File: config.mk
export PLATFORM = ihp-sg13g2
export DESIGN_NAME = ahb_apb_bridge
export DESIGN_NICKNAME = d
export VERILOG_FILES = /design/src/rtl/ahb_apb_bridge.sv
export SDC_FILE = /design/constraint.sdc
export NUM_CORES = 1
export LEC_CHECK = 0
export BUFFER_PORTS_ARGS = -buffer_cell sg13g2_buf_2
export CAP_MARGIN = 0
export CORE_MARGIN = 18
export CORE_UTILIZATION = 40
export DETAILED_ROUTE_END_ITERATION = 8
export GPL_ROUTABILITY_DRIVEN = 0
export HOLD_SLACK_MARGIN = 0.1
export PLACE_DENSITY = 0.69
export REMOVE_ABC_BUFFERS = 1
export SKIP_CTS_REPAIR_TIMING = 1
export SLEW_MARGIN = 20
export SYNTH_ARGS = -nofsm -noshare
export SYNTH_HDL_FRONTEND = slang
export SYNTH_SLANG_ARGS = --single-unit
File: constraint.sdc
create_clock -name HCLK -period 5.95 [get_ports HCLK]
set_input_delay 0.2975 -clock HCLK [delete_from_list [all_inputs] [get_ports HCLK]]
set_output_delay 0.2975 -clock HCLK [all_outputs]
set_load 0.02 [all_outputs]
File: src/rtl/ahb_apb_bridge.sv
// AHB-Lite slave to APB master bridge: each accepted 64-bit-bus transfer becomes one or two 32-bit APB beats.
// Optional APB4 write strobes (PSTRB) when AHB_APB_PSTRB_EN is defined.
module ahb_apb_bridge #(
  parameter int unsigned PADDR_WIDTH    = 16,
  parameter int unsigned PREADY_TIMEOUT = 0
) (
  input  logic                   HCLK,
  input  logic                   HRESET,
  input  logic                   HSELS,
  input  logic [1:0]             HTRANSS,
  input  logic                   HWRITES,
  input  logic [2:0]             HSIZES,
  input  logic [31:0]            HADDRS,
  input  logic [63:0]            HWDATA,
  input  logic                   HREADYMUXS,
  output logic [63:0]            HRDATAS,
  output logic                   HRESPS,
  output logic                   HREADYoutS,
  output logic                   PSEL,
  output logic                   PENABLE,
  output logic                   PWRITE,
  output logic [PADDR_WIDTH-1:0] PADDR,
  output logic [31:0]            PWDATA,
`ifdef AHB_APB_PSTRB_EN
  output logic [3:0]             PSTRB,
`endif
  input  logic [31:0]            PRDATA,
  input  logic                   PREADY,
  input  logic                   PSLVERR
);

  localparam int unsigned CW = (PREADY_TIMEOUT > 1) ? $clog2(PREADY_TIMEOUT) : 1;
  localparam bit          TIMEOUT_EN = (PREADY_TIMEOUT != 0);
  localparam logic [CW-1:0] TCNT_LAST = CW'(PREADY_TIMEOUT - 1);

  typedef enum logic [2:0] {
    IDLE, SETUP1, ACCESS1, SETUP2, ACCESS2, DONE, ERR1, ERR2
  } state_t;

  state_t         state_q, state_d;
  logic           is64_q;
  logic           lane_hi_q;
  logic [31:0]    addr_q;
  logic [CW-1:0]  tcnt_q;

  logic           accept, idle_like, start, size64, bad_size, in_access, timeout;
  logic [31:0]    base;
  logic           psel_d, penable_d, hready_d, hresp_d;
  logic           unused_bits;

  // HTRANSS[0] (NONSEQ vs SEQ) is irrelevant here; HADDRS[1:0] only feeds strobes
  assign unused_bits = ^{HTRANSS[0], HADDRS[1:0]};

  assign accept    = HSELS & HTRANSS[1] & HREADYMUXS;
  assign idle_like = (state_q == IDLE) || (state_q == DONE) || (state_q == ERR2);
  assign start     = idle_like & accept;
  assign size64    = (HSIZES == 3'd3);
  assign bad_size  = (HSIZES > 3'd3) || (size64 && (HADDRS[2:0] != 3'b000));
  assign in_access = (state_q == ACCESS1) || (state_q == ACCESS2);
  assign timeout   = TIMEOUT_EN && !PREADY && (tcnt_q == TCNT_LAST);
  assign base      = {HADDRS[31:3], HADDRS[2] & ~size64, 2'b00};

  // Data-phase write lane straight from HWDATA; the master holds it through wait states
  assign PWDATA = lane_hi_q ? HWDATA[63:32] : HWDATA[31:0];

  always_comb begin
    state_d   = state_q;
    psel_d    = 1'b0;
    penable_d = 1'b0;
    hready_d  = 1'b1;
    hresp_d   = 1'b0;
    case (state_q)
      IDLE, DONE, ERR2: begin
        if (accept) state_d = bad_size ? ERR1 : SETUP1;
        else        state_d = IDLE;
      end
      SETUP1:  state_d = ACCESS1;
      ACCESS1: begin
        if (PREADY)       state_d = PSLVERR ? ERR1 : (is64_q ? SETUP2 : DONE);
        else if (timeout) state_d = ERR1;
      end
      SETUP2:  state_d = ACCESS2;
      ACCESS2: begin
        if (PREADY)       state_d = PSLVERR ? ERR1 : DONE;
        else if (timeout) state_d = ERR1;
      end
      ERR1:    state_d = ERR2;
      default: state_d = IDLE;
    endcase
    case (state_d)
      SETUP1, SETUP2: begin
        psel_d   = 1'b1;
        hready_d = 1'b0;
      end
      ACCESS1, ACCESS2: begin
        psel_d    = 1'b1;
        penable_d = 1'b1;
        hready_d  = 1'b0;
      end
      ERR1: begin
        hready_d = 1'b0;
        hresp_d  = 1'b1;
      end
      ERR2:    hresp_d = 1'b1;
      default: ;
    endcase
  end

`ifdef AHB_APB_PSTRB_EN
  logic [3:0] strb_d;

  // Sub-word strobes from size and byte offset; reads carry no strobes
  always_comb begin
    strb_d = 4'h0;
    if (HWRITES) begin
      case (HSIZES)
        3'd0:    strb_d = 4'b0001 << HADDRS[1:0];
        3'd1:    strb_d = HADDRS[1] ? 4'b1100 : 4'b0011;
        default: strb_d = 4'hF;
      endcase
    end
  end

  always_ff @(posedge HCLK or posedge HRESET) begin
    if (HRESET)     PSTRB <= 4'h0;
    else if (start) PSTRB <= strb_d;
  end
`endif

  always_ff @(posedge HCLK or posedge HRESET) begin
    if (HRESET) begin
      state_q    <= IDLE;
      PSEL       <= 1'b0;
      PENABLE    <= 1'b0;
      HREADYoutS <= 1'b1;
      HRESPS     <= 1'b0;
    end else begin
      state_q    <= state_d;
      PSEL       <= psel_d;
      PENABLE    <= penable_d;
      HREADYoutS <= hready_d;
      HRESPS     <= hresp_d;
    end
  end

  // Address-phase capture, beat-2 address step, timeout counter and read capture
  always_ff @(posedge HCLK or posedge HRESET) begin
    if (HRESET) begin
      PWRITE    <= 1'b0;
      PADDR     <= '0;
      HRDATAS   <= '0;
      is64_q    <= 1'b0;
      lane_hi_q <= 1'b0;
      addr_q    <= '0;
      tcnt_q    <= '0;
    end else begin
      if (start) begin
        PWRITE    <= HWRITES;
        PADDR     <= PADDR_WIDTH'(base);
        addr_q    <= base;
        is64_q    <= size64;
        lane_hi_q <= base[2];
      end else if ((state_q == ACCESS1) && (state_d == SETUP2)) begin
        PADDR     <= PADDR_WIDTH'(addr_q + 32'd4);
        lane_hi_q <= 1'b1;
      end

      if ((state_q == SETUP1) || (state_q == SETUP2)) tcnt_q <= '0;
      else if (in_access && !PREADY)                   tcnt_q <= tcnt_q + CW'(1);

      if (in_access && PREADY && !PWRITE) begin
        if (!is64_q)                HRDATAS         <= {PRDATA, PRDATA};
        else if (state_q == ACCESS1) HRDATAS[31:0]  <= PRDATA;
        else                         HRDATAS[63:32] <= PRDATA;
      end
    end
  end

endmodule

# Word-level counts from Yosys, hierarchy flattened
# Index checks and enable logic that the tools add are counted.
dict set report totals {
  reg_bits 104
  word_cells 74
  inputBits 140
  output_inout_bits 117
}
dict set report classes {
  bitwise 5
  eq_ne 16
  order_cmp 1
  reduce_logical 19
  mux 20
  addsub 1
}
# cell count
set op_table {}
lappend op_table {{32-bit 2-to-1 mux} 3}
lappend op_table {{64-bit 2-to-1 mux} 1}
lappend op_table {{16-bit 2-to-1 mux} 2}
lappend op_table {{3-bit == test, second input constant} 7}
lappend op_table {{3-bit 2-to-1 mux} 6}
lappend op_table {{3-bit case mux with 6 select lines} 1}
lappend op_table {{16-bit by 3-bit adder with 16-bit output, second input constant} 1}
lappend op_table {{3-bit by 2-bit == test with 1-bit output, second input constant} 5}
lappend op_table {{3-bit by 1-bit == test with 1-bit output, second input constant} 2}
lappend op_table {{1-bit 2-to-1 mux} 6}
lappend op_table {{5-bit OR reduction} 1}
lappend op_table {{1-bit AND} 4}
lappend op_table {{1-bit logical AND} 4}
lappend op_table {{1-bit logical OR} 4}
lappend op_table {{2-bit AND reduction} 2}
lappend op_table {{2-bit OR reduction} 2}
lappend op_table {{4-bit OR reduction} 1}
lappend op_table {{3-bit by 2-bit > comparator with 1-bit output, second input constant} 1}
lappend op_table {{3-bit logical NOT} 1}
lappend op_table {{3-bit nonzero test} 1}
lappend op_table {{3-bit OR reduction} 1}
lappend op_table {{2-bit 2-to-1 mux} 1}
lappend op_table {{2-bit by 1-bit != test with 1-bit output, second input constant} 1}
lappend op_table {{2-bit != test, second input constant} 1}
lappend op_table {{other kinds (3)} 3}

# Depth between registers and ports, before layout
dict set report logic_depth {
  ltp_word 10
  depth_mapped 10
  ltp_nobuf 6
}

# Worst setup path before layout
# Ideal clock, no wire load.
dict set report synth_timing {
  path_kind {input to register}
  start {input HADDRS[0]}
  end {register PADDR[14]}
  path_slack_ps 4672
  t_arrival_ps 1156
  required_ps 5828
  setup_ps 122
  stages 8
  n_path_buf 2
  cell_sequence {or3_1 > a21oi_1 > a22oi_1 > buf_2 > or3_1 > buf_4 > mux2_1 > mux2_1}
}
dict set report synth_via {
  elab_chain_len 9
}
# item line_no
set synth_lines {}
lappend synth_lines {{start: declaration} 13} ;# input logic [31:0] HADDRS,
lappend synth_lines {{3-bit nonzero test} 58} ;# assign bad_size = (HSIZES > 3'd3) || (size64 && (HADDRS[2:0] != 3'b000));
lappend synth_lines {{1-bit logical AND} 58}
lappend synth_lines {{1-bit logical OR} 58}
lappend synth_lines {{3-bit 2-to-1 mux (2 in a row)} 74} ;# if (accept) state_d = bad_size ? ERR1 : SETUP1;
lappend synth_lines {{3-bit case mux with 6 select lines} 72} ;# case (state_q)
lappend synth_lines {{3-bit by 2-bit == test with 1-bit output} 163} ;# end else if ((state_q == ACCESS1) && (state_d == SETUP2)) begin
lappend synth_lines {{1-bit logical AND} 163}
lappend synth_lines {{2-bit nonzero test (no line)} n/a}
lappend synth_lines {{end signal: assignment} 159} ;# PADDR <= PADDR_WIDTH'(base);
lappend synth_lines {{end signal: assignment} 164} ;# PADDR <= PADDR_WIDTH'(addr_q + 32'd4);
lappend synth_lines {{end: declaration} 22} ;# output logic [PADDR_WIDTH-1:0] PADDR,
# Every way passes these cells.
# A chain may end at the register's enable or synchronous reset.

# Final worst setup path
dict set report layout_timing {
  start {register state_q[2]}
  end {register HRDATAS[2]}
}
dict set report layout_via {
  elab_chain_len 5
  elab_cells_between_ends 7
  cone_classes {3 x eq/ne; 4 x reduce/logical}
}
# item line_no
set layout_lines {}
lappend layout_lines {{start: declaration} 40} ;# state_t state_q, state_d;
lappend layout_lines {{start signal: assignment} 138} ;# state_q <= state_d;
lappend layout_lines {{3-bit by 2-bit == test with 1-bit output / 3-bit == test (equally long branches)} {59, 173}}
lappend layout_lines {{1-bit logical OR} 59} ;# assign in_access = (state_q == ACCESS1) || (state_q == ACCESS2);
lappend layout_lines {{1-bit logical AND (2 in a row)} 171} ;# if (in_access && PREADY && !PWRITE) begin
lappend layout_lines {{2-bit AND reduction (no line) (*)} n/a}
lappend layout_lines {{end signal: assignment} 172} ;# if (!is64_q) HRDATAS <= {PRDATA, PRDATA};
lappend layout_lines {{end: declaration} 16} ;# output logic [63:0] HRDATAS,
# Mark *: on every way between the ends. The rest lies on a longest branch, timed or not.

==> metrics.txt <==
antenna violation net count after detailed routing 0; start point of the critical path state_q[2]; worst min-delay path class input port to flop; relative max-transition margin 85.87%; Die Span Y 182.2 um; antenna cells 0; cell types occupying the most area after synthesis dfrbpq_1, mux2_1, nand3_1, nand2_1, nand2b_1; fin nets 791; run status complete, but fails checks; Clock H-tree levels 4; Mapped Cells 383; violated checks fanout limit; required time at the worst-slack endpoint 6.12 ns; layout-stage area growth over the synthesis result 35.07%; CTS clk-pin slew, worst paths 0.03 ns; syn avg cell area 22.33 um^2; accumulated negative setup slack 0 ns; Detailed Route WL 20690 um; category of the critical setup timing path flop to flop; overflow left after global routing 0; core area 20960 um^2; highest-count cells in the layout ignoring fill and taps buf_2, mux2_1, dfrbpq_1; Initial Utilization 40.80%; Global Route Usage Sum 8.281%; width of the chip 182.2 um; area share of xor/xnor cells in the synthesized design 2.207%; most frequent standard cell in the layout excluding fill and tap cells buf_2; RSZ-0062 raised after global routing false; placed standard-cell area 10750 um^2; post-DP HPWL 17130 um; reported max-cap violation count 0; flop and latch count out of synthesis 102; via density per instance 5.674; filler cell count 1124; cell type with the highest aggregate area in the netlist dfrbpq_1; tap cells 0; latest clock arrival within the worst-skew pair 0.29 ns; Initial DRC Count 132; number of vias in the routed layout 3739; worst-path fanout max 8; row count 38; post-layout instance area 11550 um^2; largest family of logic cells by synthesized area multiplexers; top flip-flop cell by instance count after synthesis dfrbpq_1; start point of the worst min-delay path HADDRS[9]; TritonCTS clock tree built; number of global-route vias before repair 4091; maximum clock path buffer count 2; Metal4 Wirelength 221 um; Netlist cell types 26; Period minus WS final 1.685 ns; post-synthesis cell area 8551 um^2; highest ir drop seen on vdd 2.991 mV; highest metal layer with signal wires Metal4; mux share of post-synthesis cell area 23.34%; area fraction in and, or, nand and nor cells after synthesis 9.888%; number of CTS-inserted buffers 17; maximum number of pins on one net before global-route repair 17; length of routed wiring on Metal2 12810 um; Metal3 routed WL 7660 um; detailed-route DRC error count 0; wire length per cell 31.40 um; first-pass GRT wire length 31130 um; max-slew violations 0; root buffer cell buf_8; Worst setup SP type flop; share of layout cells above drive strength 1 38.69%; max-fanout violation count 1; Die Footprint 33200 um^2; final clock skew 0.003867 ns; 1st-pass router iterations 4; I/O pins 257; Critical Path AT 1.86 ns; R2R Path Start state_q[2]; Syn. warnings 1; area share of the largest cell type after synthesis 58.43%; Setup violations, final 0; Worst-Margin Slew 0.3543 ns; CTS Sinks 102; Buffers on Ports 237; endpoint kind of the worst setup timing path flop; compound-gate portion of the synthesized area 2.545%; hold violation total from the final report 0; crit share post-route 28.33%; leakage dissipation 676.2 nW; antenna violations before repair 0; proportion of synthesized chip area in sequential cells 58.43%; maximum clock frequency 0.5933 GHz; Pwr Density 275.0 nW/um^2; Worst Hold Slack 0.1840 ns
[cells by family (layout without fill, tap and decap cells)]
logic type / Yosys count / count (layout)
compound gates: 23 / 23
xor+xnor: 13 / 13
buf+inv: 38 / 313
flops: 102 / 102
mux: 110 / 110
other cells: 1 / 2
simple gates: 96 / 96
[synth_stat cells, types with 3 or more instances]
cell,count
a21oi_1,8
o21ai_1,12
xnor2_1,9
inv_1,10
or3_1,3
buf_1,20
nand4_1,4
and2_1,3
nand3_1,28
buf_2,3
nand2_1,25
nor2_1,6
nand2b_1,17
xor2_1,4
buf_4,5
dfrbpq_1,102
mux2_1,110
[through the flow]
stage	util (%)	setup WS (ns)	power, mW	std cells
final	55.11	4.265	3.176	659
after CTS	55.11	4.258	3.206	659
after global placement	51.27	4.300	2.552	632
after detailed placement	51.27	4.234	2.581	632
after global routing	55.11	4.104	3.317	659
after floorplan	-	3.690	2.174	356
[per-layer routing]
layer | vias up | global-route usage (%)
Metal1 | 1952 | -
Metal2 | 1757 | 23.53
Metal3 | 30 | 11.10
Metal4 | 0 | 0
Metal5 | - | 0
[worst max-delay path: stages (launching register included)]
cell      delay, ns
dfrbpq_1       0.19
buf_1          0.16
nand2b_1       0.13
o21ai_1        0.12
nand2_1        0.31
buf_1          0.25
buf_1          0.23
mux2_1         0.18
[power breakdown]
| group | switching, mW | total, mW | internal, mW |
|---|---|---|---|
| combinational | 0.519 | 1.04 | 0.516 |
| sequential | 0.131 | 1.53 | 1.40 |
| clock | 0.205 | 0.613 | 0.407 |
| total | 0.855 | 3.18 | 2.32 |
[flip-flops by register name, summed over array words and instances, names as in the netlist]
| name | cells |
|---|---|
| addr_q | 14 |
| HREADYoutS | 1 |
| HRESPS | 1 |
| PADDR | 14 |
| HRDATAS | 64 |
| state_q | 3 |
| is64_q | 1 |
| PENABLE | 1 |
| PWRITE | 1 |
| PSEL | 1 |
| lane_hi_q | 1 |
[layout make-up]
class | count | area [um^2] | area share, %
sequential | 102 | 4997 | 43.26
multi-input combinational | 242 | 3248 | 28.12
timing repair buffer | 276 | 2433 | 21.06
clock buffer | 17 | 749.3 | 6.488
clock inverter | 10 | 54.43 | 0.4713
inverter | 10 | 54.43 | 0.4713
tie | 2 | 14.52 | 0.1257
[path summary, 6_finish.rpt]
check / end / slack [ns] / cells past startpoint
worst min-delay path: addr_q[9] / 0.18 / 3
worst max-delay path: HRDATAS[2] / 4.26 / 7
worst min register to register: HRDATAS[25] / 0.31 / 1
min in group asynchronous: HRDATAS[55] / 0.33 / 2
max in group asynchronous: PWRITE / 4.65 / 6
worst max register to register: HRDATAS[2] / 4.26 / 7
Note: power is estimated with default switching activity, not from simulation.
